==> src/rtl/btn_cond_pkg.sv <==
// rtl/btn_cond_pkg.sv - shared constants and repeat-state encoding for btn_conditioner
package btn_cond_pkg;

    // 10 MHz defaults: 10 ms debounce, 0.5 s to first repeat, 0.1 s between repeats
    localparam int DB_CYCLES_10MHZ    = 100000;
    localparam int REPEAT_DELAY_10MHZ = 5000000;
    localparam int REPEAT_RATE_10MHZ  = 1000000;

    typedef enum logic [1:0] {
        RPT_IDLE   = 2'd0,
        RPT_DELAY  = 2'd1,
        RPT_REPEAT = 2'd2
    } rpt_state_t;

    function automatic int max_int(input int a, input int b);
        return (a > b) ? a : b;
    endfunction

endpackage

==> src/rtl/btn_channel.sv <==
// rtl/btn_channel.sv - one button: synchroniser, debounce, edge pulses, optional repeat (BTN_CONDITIONER_REPEAT_EN)
module btn_channel
    import btn_cond_pkg::*;
#(
    parameter int DB_CYCLES    = DB_CYCLES_10MHZ,
    parameter int REPEAT_DELAY = REPEAT_DELAY_10MHZ,
    parameter int REPEAT_RATE  = REPEAT_RATE_10MHZ
) (
    input  logic clk,
    input  logic rst,
    input  logic btn,
    output logic level,
    output logic press,
    output logic released
);

    localparam int DBW = $clog2(DB_CYCLES);

    logic           s1;
    logic           s2;
    logic [DBW-1:0] db_cnt;
    logic           accept;
    logic           rise;
    logic           fall;

    // The debounced level flips on the edge where the window of disagreement completes
    assign accept = (s2 != level) && (db_cnt == DBW'(DB_CYCLES - 1));
    assign rise   = accept && s2;
    assign fall   = accept && !s2;

    // Two-flop synchroniser for the asynchronous pin
    always_ff @(posedge clk or posedge rst) begin
        if (rst) begin
            s1 <= 1'b0;
            s2 <= 1'b0;
        end else begin
            s1 <= btn;
            s2 <= s1;
        end
    end

    // Stable-count filter: any agreement with the current level restarts the window
    always_ff @(posedge clk or posedge rst) begin
        if (rst) begin
            db_cnt <= '0;
            level  <= 1'b0;
        end else if (s2 == level) begin
            db_cnt <= '0;
        end else if (accept) begin
            db_cnt <= '0;
            level  <= s2;
        end else begin
            db_cnt <= db_cnt + 1'b1;
        end
    end

`ifdef BTN_CONDITIONER_REPEAT_EN
    localparam int RW = $clog2(max_int(REPEAT_DELAY, REPEAT_RATE) + 1);

    rpt_state_t    state;
    logic [RW-1:0] rpt_cnt;

    // Edge pulses plus hold-to-repeat; a falling level overrides any repeat expiry
    always_ff @(posedge clk or posedge rst) begin
        if (rst) begin
            state    <= RPT_IDLE;
            rpt_cnt  <= '0;
            press    <= 1'b0;
            released <= 1'b0;
        end else if (fall) begin
            state    <= RPT_IDLE;
            rpt_cnt  <= '0;
            press    <= 1'b0;
            released <= 1'b1;
        end else if (rise) begin
            state    <= RPT_DELAY;
            rpt_cnt  <= '0;
            press    <= 1'b1;
            released <= 1'b0;
        end else begin
            press    <= 1'b0;
            released <= 1'b0;
            case (state)
                RPT_DELAY: begin
                    if (rpt_cnt == RW'(REPEAT_DELAY - 1)) begin
                        press   <= 1'b1;
                        rpt_cnt <= '0;
                        state   <= RPT_REPEAT;
                    end else begin
                        rpt_cnt <= rpt_cnt + 1'b1;
                    end
                end
                RPT_REPEAT: begin
                    if (rpt_cnt == RW'(REPEAT_RATE - 1)) begin
                        press   <= 1'b1;
                        rpt_cnt <= '0;
                    end else begin
                        rpt_cnt <= rpt_cnt + 1'b1;
                    end
                end
                default: begin
                    rpt_cnt <= '0;
                end
            endcase
        end
    end
`else
    // Edge pulses registered alongside the level change
    always_ff @(posedge clk or posedge rst) begin
        if (rst) begin
            press    <= 1'b0;
            released <= 1'b0;
        end else begin
            press    <= rise;
            released <= fall;
        end
    end
`endif

endmodule

==> src/rtl/btn_conditioner.sv <==
// rtl/btn_conditioner.sv - N independent button channels; repeat built with BTN_CONDITIONER_REPEAT_EN
module btn_conditioner
    import btn_cond_pkg::*;
#(
    parameter int N            = 5,
    parameter int DB_CYCLES    = DB_CYCLES_10MHZ,
    parameter int REPEAT_DELAY = REPEAT_DELAY_10MHZ,
    parameter int REPEAT_RATE  = REPEAT_RATE_10MHZ
) (
    input  logic         clk,
    input  logic         rst,
    input  logic [N-1:0] btn_in,
    output logic [N-1:0] level,
    output logic [N-1:0] press,
    output logic [N-1:0] released
);

    for (genvar i = 0; i < N; i++) begin : g_ch
        btn_channel #(
            .DB_CYCLES   (DB_CYCLES),
            .REPEAT_DELAY(REPEAT_DELAY),
            .REPEAT_RATE (REPEAT_RATE)
        ) u_ch (
            .clk     (clk),
            .rst     (rst),
            .btn     (btn_in[i]),
            .level   (level[i]),
            .press   (press[i]),
            .released(released[i])
        );
    end

endmodule
==> config.mk <==
export PLATFORM = ihp-sg13g2
export DESIGN_NAME = btn_conditioner
export DESIGN_NICKNAME = d
export VERILOG_FILES = /design/src/rtl/btn_cond_pkg.sv /design/src/rtl/btn_channel.sv /design/src/rtl/btn_conditioner.sv
export SDC_FILE = /design/constraint.sdc
export NUM_CORES = 1
export LEC_CHECK = 0
export ABC_AREA = 1
export CAP_MARGIN = 20
export CORE_UTILIZATION = 55
export CTS_BUF_LIST = sg13g2_buf_16
export DETAILED_ROUTE_END_ITERATION = 8
export DONT_BUFFER_PORTS = 1
export HOLD_SLACK_MARGIN = 0.15
export PLACE_DENSITY = 0.74
export SYNTH_ARGS = -nofsm -noshare
export SYNTH_HDL_FRONTEND = slang
export SYNTH_SLANG_ARGS = --single-unit
==> constraint.sdc <==
create_clock -name clk -period 5.64 [get_ports clk]
set_input_delay 0.282 -clock clk [delete_from_list [all_inputs] [get_ports clk]]
set_output_delay 0.282 -clock clk [all_outputs]
set_load 0.05 [all_outputs]
==> results of run 1 <==
## metrics by stage
step                      hold WS [ps]  std cells  instance area, um2
after floorplan                    184        525                8770
after global placement             184        527                8780
after detailed placement           185        527                8780
after CTS                          190        551                9650
after global routing               195        551                9650
final                              192        551                9650
## metal layers
metal   part of all wire (%)  up-vias  global-route usage, %  wire, um
Metal1                     -     1814                      -         -
Metal2                    55     1485                   15.2      6010
Metal3                    44       40                   9.87      4840
Metal4                   1.3        0                      0       141
Metal5                     0        -                      0         0
## power by group through the flow
stage               combinational (mW)  clock [mW]  sequential [mW]
finish                          0.0293       0.645             1.07
global route                    0.0334       0.683             1.07
CTS                             0.0300       0.656             1.07
detailed placement              0.0276           0             1.08
global placement                0.0270           0             1.08
floorplan                       0.0193           0             1.08
## state kept, by name (all words and copies together), names as in the netlist
| name | flops |
|---|---|
| g_ch.u_ch.released | 5 |
| g_ch.u_ch.db_cnt | 85 |
| g_ch.u_ch.level | 5 |
| g_ch.u_ch.press | 5 |
| g_ch.u_ch.s1 | 5 |
| g_ch.u_ch.s2 | 5 |
## critical path, stage by stage (launching register included)
cell	delay, ps
dfrbpq_1	200
nand2_2	70
nor3_2	130
nand4_1	220
nor3_2	160
nand4_1	260
nor3_2	200
nand3_1	140
nand2_1	60
nor2b_2	90
## cells in the final DEF (no fill, tap or decap), types with 5 or more instances in the layout
master         instances
xor2_1                 5
nor2_1               107
nor4_1                 9
nand2_2                7
buf_16                17
inv_1                 87
nor2b_1               14
dfrbpq_1             110
a21oi_1                8
nor3_1                77
nor2b_2                6
o21ai_1                5
nand3_1               15
nor3_2                11
dlygate4sd3_1          5
nand4_1               10
nand2_1               32
buf_1                 21
## logic make-up (layout without fill, tap and decap cells)
family	Yosys count	after routing	share of synthesized area, %
AOI/OAI and AO/OA	13	13	1.35
xor gates and xnor gates	6	6	0.993
buffers and inverters	105	131	7.06
DFF	110	110	61.5
and+or+nand+nor	291	291	29.1
## worst min path at each step
stage,depth (start not counted),endpoint,startpoint
after global placement,0,g_ch[4].u_ch.s2,g_ch[4].u_ch.s1
after detailed placement,0,g_ch[4].u_ch.s2,g_ch[4].u_ch.s1
final,0,g_ch[4].u_ch.s2,g_ch[4].u_ch.s1
after CTS,0,g_ch[4].u_ch.s2,g_ch[4].u_ch.s1
after global routing,0,g_ch[1].u_ch.s2,g_ch[1].u_ch.s1
after floorplan,0,g_ch[0].u_ch.s2,g_ch[0].u_ch.s1
## what timing repair did
item,4_1_cts,5_1_grt
hold buffers,5,0
resized for setup,0,0
setup endpoints to repair,0,0
endpoints found under the hold margin,5,0
## cell type report
cell class	count	area (um2)	share of cell area, %
sequential	110	5390	55.9
multi-input combinational	310	2760	28.6
clock buffer	17	771	7.99
inverter	86	481	4.98
timing repair buffer	26	234	2.43
clock inverter	2	10.9	0.113
==> impl_metrics.csv, run 1 <==
group,metric,value,unit
timing,drv_fanout,1,
clock_network,cts_setup_buffers,0,
finish,fillers,767,
setup_path,r2r-end,"g_ch[2].u_ch.db_cnt[16]",
flow_run,maxCapViolations,0,
timing,fmax,609,MHz
synthesis,ys_ff_latch,110,
setup_path,crit_arrival,1740,ps
setup_path,endpoint_kind,"flop",
setup_path,crit_start,"g_ch[2].u_ch.db_cnt[0]",
power_and_ir_drop,powerDensity,181,nW/um2
floorplan,die_area,26000,um2
synthesis,synth_area,8770,um2
timing,hold_viol_final,0,
routing,drt-total-wl,11000,um
finish,fin_util,61.5,%
timing,finalSetupTns,0,ps
synthesis,synth_common_cells,"dfrbpq_1, nor2_1, inv_1",
grt,grt_max_degree,17,
placement,place_congestion,0.472,
power_and_ir_drop,clkPwrFrac,37.0,%
timing,worst_pin_slew,266,ps
routing,ant_nets,0,
placement,preCtsSetupSlack,4020,ps
grt,grt_pass1_vias,3437,
clock_network,clockRootBuffer,"buf_16",
timing,post-route-period-util,29.1,%
setup_path,rrSetupSlack,4000,ps
synthesis,synthFlopType,"dfrbpq_1",
setup_path,cp-start-kind,"flop",
finish,final_nets,558,
setup_path,worstSetupEndpoint,"g_ch[2].u_ch.db_cnt[16]",
setup_path,path_max_fanout,4,
grt,grt_usage,6.11,%
synthesis,yosysUniqueCellTypes,21,
power_and_ir_drop,power,1.74,mW
placement,dp_hpwl,8210,um
routing,vias,3339,
setup_path,path_class,"reg2reg",
grt,grt_pass1_wl,19000,um
timing,skew,6.53,ps
timing,post-route-min-period,1640,ps
clock_network,clk_latency,210,ps
floorplan,num_rows,33,
synthesis,yosys.area.top_type,"dfrbpq_1",
floorplan,nWellTaps,0,
timing,drv_slew,0,
power_and_ir_drop,peakVddDrop,2940,uV
grt,grt_antenna_before_repair,0,
setup_path,timing.rr.start,"g_ch[2].u_ch.db_cnt[0]",
clock_network,clk_pin_slew,30,ps
setup_path,rr_worst_depth,9,
floorplan,top_level_ports,22,
synthesis,avgSynthCellArea,16.7,um2
timing,rsz0062_at_grt,"no",
floorplan,core_area,15700,um2
synthesis,synth.area.top_cells,"dfrbpq_1, nor2_1, nor3_1",
timing,final.setup.worst_slack,4000,ps
power_and_ir_drop,p_switching,234,uW
setup_path,required,5730,ps
clock_network,clkSinkCount,110,
timing,slew_headroom,89.4,%
status,violations,"max-fanout violations",
clock_network,htree_levels,4,
routing,drc,0,
synthesis,synth_fp_nets,532,
power_and_ir_drop,p_comb_share,1.7,%
grt,grt-ovfl-total,0,
routing,drt_iter0_markers,144,
power_and_ir_drop,p_int,1.51,mW
clock_network,cts_tree,"built",
routing,first_pass_iters,4,
power_and_ir_drop,p_leak,433,nW
floorplan,die_y,161,um
status,outcome,"complete, but fails checks",
floorplan,die_x,161,um
synthesis,synthCells,525,
finish,area_delta_synth_final,10.0,%
routing,routedWlPerCell,19.9,um
synthesis,ys_seq_area_share,61.5,%
synthesis,synth_most_common_cell,"dfrbpq_1",
finish,drive_above_1_share,7.99,%
placement,io_buffers,0,
clock_network,clockBufferDepth,2,
power_and_ir_drop,pwr-share-seq,61.3,%
floorplan,initial_utilization,55.9,%
synthesis,yosysTopAreaCellShare,61.5,%
finish,num_antenna_cells,0,
clock_network,cts-buffers-inserted,17,
routing,vias_per_cell,6.06,
min_path,hold_class,"reg2reg",
power_and_ir_drop,p_sw_share,13.4,%
synthesis,synth_warnings,1,
timing,setup_viol,0,
Note: power is estimated with default switching activity, not from simulation.
==> run 2, diff against run 1 <==
ABC_AREA = 0   (was 1)
PLACE_DENSITY = 0.77   (was 0.74)
clock period = 1.4 ns   (was 5.64 ns; I/O delays follow)
==> run 2 against run 1 <==
The flow still finishes with violations (max-fanout violations). Synthesized cell count grew 2.9%. Via count grew 5.8%. First-iteration DRC count grew 32%. Non-clock buffer count grew 16. Critical path depth shrank 5. Utilization shrank 0.47 points. Flip-flop and latch count is the same. Total power grew to 4.1 times the previous value. Fmax grew 30%. Clock skew grew 0.86 ps. Final cell count shrank 0.73%. Global-route usage grew 0.68 points.
==> impl_metrics.csv, run 2 <==
group,metric,value,unit
synthesis,yosys.area.top_type,"dfrbpq_1",
finish,fillers,818,
timing,drv_slew,0,
setup_path,cpPeakStageDelay,380,ps
grt,grt-ovfl-total,0,
synthesis,yosysTopAreaCellShare,55.0,%
setup_path,worstPathCellList,"nand4_1 > or3_1 > or3_1 > a21oi_1",
clock_network,cts_tree,"built",
floorplan,core_area,17100,um2
timing,setup_viol,0,
setup_path,required,1480,ps
grt,grt_antenna_before_repair,0,
min_path,hold_class,"reg2reg",
setup_path,rrSetupSlack,140,ps
status,outcome,"complete, but fails checks",
grt,grt_pass1_vias,3743,
synthesis,synth_fp_nets,547,
finish,largest_reg_flops,85,
synthesis,synth_xor_area_share,11.3,%
synthesis,synth_warnings,1,
clock_network,clk_latency,220,ps
timing,skew,7.39,ps
routing,vias,3533,
timing,final.setup.worst_slack,137,ps
timing,worst_pin_slew,415,ps
synthesis,ys_seq_area_share,55.0,%
setup_path,endpoint_kind,"flop",
floorplan,nWellTaps,0,
routing,first_pass_iters,4,
grt,metal2_usage,17.8,%
grt,grtUsagemetal4,0,%
synthesis,yosysUniqueCellTypes,28,
finish,drive_above_1_share,5.67,%
routing,drc,0,
power_and_ir_drop,powerDensity,678,nW/um2
synthesis,yosys.area_share.simple,24.7,%
finish,multi_input_area,3810,um2
floorplan,top_level_ports,22,
finish,regMostFlops,"g_ch.u_ch.db_cnt",
synthesis,synthCells,540,
synthesis,synth_most_common_cell,"dfrbpq_1",
timing,post-route-min-period,1260,ps
timing,finalSetupTns,0,ps
grt,grt_usage,6.79,%
flow_run,maxCapViolations,0,
setup_path,slowest_stage,"nand4_1",
power_and_ir_drop,p_leak,480,nW
timing,fmax,792,MHz
placement,preCtsSetupSlack,169,ps
synthesis,synthFlopType,"dfrbpq_1",
floorplan,die_y,168,um
clock_network,clockRootBuffer,"buf_16",
finish,area_delta_synth_final,6.45,%
timing,post-route-period-util,90.2,%
power_and_ir_drop,peakVddDrop,11200,uV
finish,num_antenna_cells,0,
synthesis,synth_comb_area_leader,"simple AND/OR/NAND/NOR gates",
placement,io_buffers,0,
floorplan,die_area,28400,um2
grt,use_metal3,10.2,%
clock_network,cts-buffers-inserted,17,
routing,ant_nets,0,
timing,rsz0062_at_grt,"no",
floorplan,die_x,168,um
floorplan,num_rows,34,
clock_network,htree_levels,4,
placement,place_congestion,0.451,
routing,vias_per_cell,6.46,
status,violations,"max-fanout violations",
floorplan,initial_utilization,57.3,%
finish,seq_area,5390,um2
setup_path,critical_path.most_common_cell,"or3_1",
timing,slew_headroom,83.4,%
routing,routedWlPerCell,24.1,um
routing,drt_iter0_markers,190,
routing,drt-total-wl,13200,um
grt,grt_pass1_wl,22900,um
setup_path,path_max_fanout,7,
synthesis,synthMuxAreaShare,0.926,%
timing,hold_viol_final,0,
finish,final_nets,554,
synthesis,synth_compound_area_share,2.04,%
finish,layout_common_cells,"dfrbpq_1, nor2_1, xnor2_1",
setup_path,path_class,"reg2reg",
finish,final_common_cell,"dfrbpq_1",
timing,hold_slack,191,ps
placement,dp_hpwl,9490,um
clock_network,clk_pin_slew,30,ps
synthesis,ys_ff_latch,110,
synthesis,synth_common_cells,"dfrbpq_1, nor2_1, xnor2_1",
synthesis,synth.area.top_cells,"dfrbpq_1, xnor2_1, nor2_1",
grt,grt_max_degree,17,
timing,drv_fanout,1,
synthesis,avgSynthCellArea,18.1,um2
setup_path,cp-start-kind,"flop",
clock_network,clockBufferDepth,2,
clock_network,clkSinkCount,110,
grt,grt.busiest_layer,"Metal2",
synthesis,synth_area,9790,um2
setup_path,crit_arrival,1340,ps
==> run 2: changes by cell type in the layout (fill, tap and decap cells not counted), sizes merged, moves of 8 or more <==
cell	delta
nor3	-78
inv	-75
xnor2	+47
nand4	+24
xor2	+23
buf	+15
nand2	-13
nor4	+13
nor2	-12
and2	+9
nand3	+9
o21ai	+8
or3	+8
==> run 2: final timing paths <==
check | end | depth (start not counted) | start
worst max-delay path | g_ch[1].u_ch.db_cnt[14] | 4 | g_ch[1].u_ch.db_cnt[0]
min in group asynchronous | g_ch[4].u_ch.level | 2 | rst
worst min-delay path | g_ch[3].u_ch.s2 | 0 | g_ch[3].u_ch.s1
worst min register to register | g_ch[3].u_ch.s2 | 0 | g_ch[3].u_ch.s1
max in group asynchronous | g_ch[1].u_ch.db_cnt[12] | 4 | rst
worst max register to register | g_ch[1].u_ch.db_cnt[14] | 4 | g_ch[1].u_ch.db_cnt[0]
==> run 2: cell type report <==
cell class,count,area share (%)
multi-input combinational,365,36.5
sequential,110,51.7
timing repair buffer,42,3.67
inverter,11,0.592
clock buffer,17,7.40
clock inverter,2,0.104
==> run 2: kinds of logic (layout without fill, tap and decap cells) <==
logic type,Yosys count,after routing
buffers and inverters,65,72
multiplexers,5,5
flip-flops,110,110
AND/OR/NAND/NOR,262,262
AO/OA/AOI/OAI,22,22
XOR/XNOR,76,76
==> run 2: per-stage QoR <==
stage	power, mW	instances	area (um2)	utilization, %
after floorplan	4.46	540	9800	-
after global placement	4.48	522	9550	55.9
after detailed placement	4.49	522	9550	55.9
after CTS	7.11	547	10400	61.0
after global routing	7.24	547	10400	61.0
final	7.07	547	10400	61.0
==> run 2: power by group <==
group / switching (mW) / internal [mW]
clock: 0.852 / 1.76
combinational: 0.0813 / 0.0458
sequential: 0.0330 / 4.30
==> run 2: per-layer routing <==
layer   vias up  routed length (um)  share of wire, %
Metal4        2                 109              0.83
Metal1     1896                   -                 -
Metal3       39                5640                43
Metal2     1596                7450                56
Metal5        -                   1            0.0076
==> run 2: critical path: cells and delay by family, from the launching register on <==
| kind | cells | cell delay, ps |
|---|---|---|
| AO/OA/AOI/OAI | 1 | 70 |
| AND/OR/NAND/NOR | 3 | 830 |
| flip-flops | 1 | 230 |
==> run 2: repair_timing <==
item | CTS | global route
hold endpoints to repair | 8 | 0
hold buffers | 6 | 0
resized for setup | 0 | 0
setup buffers | 0 | 0
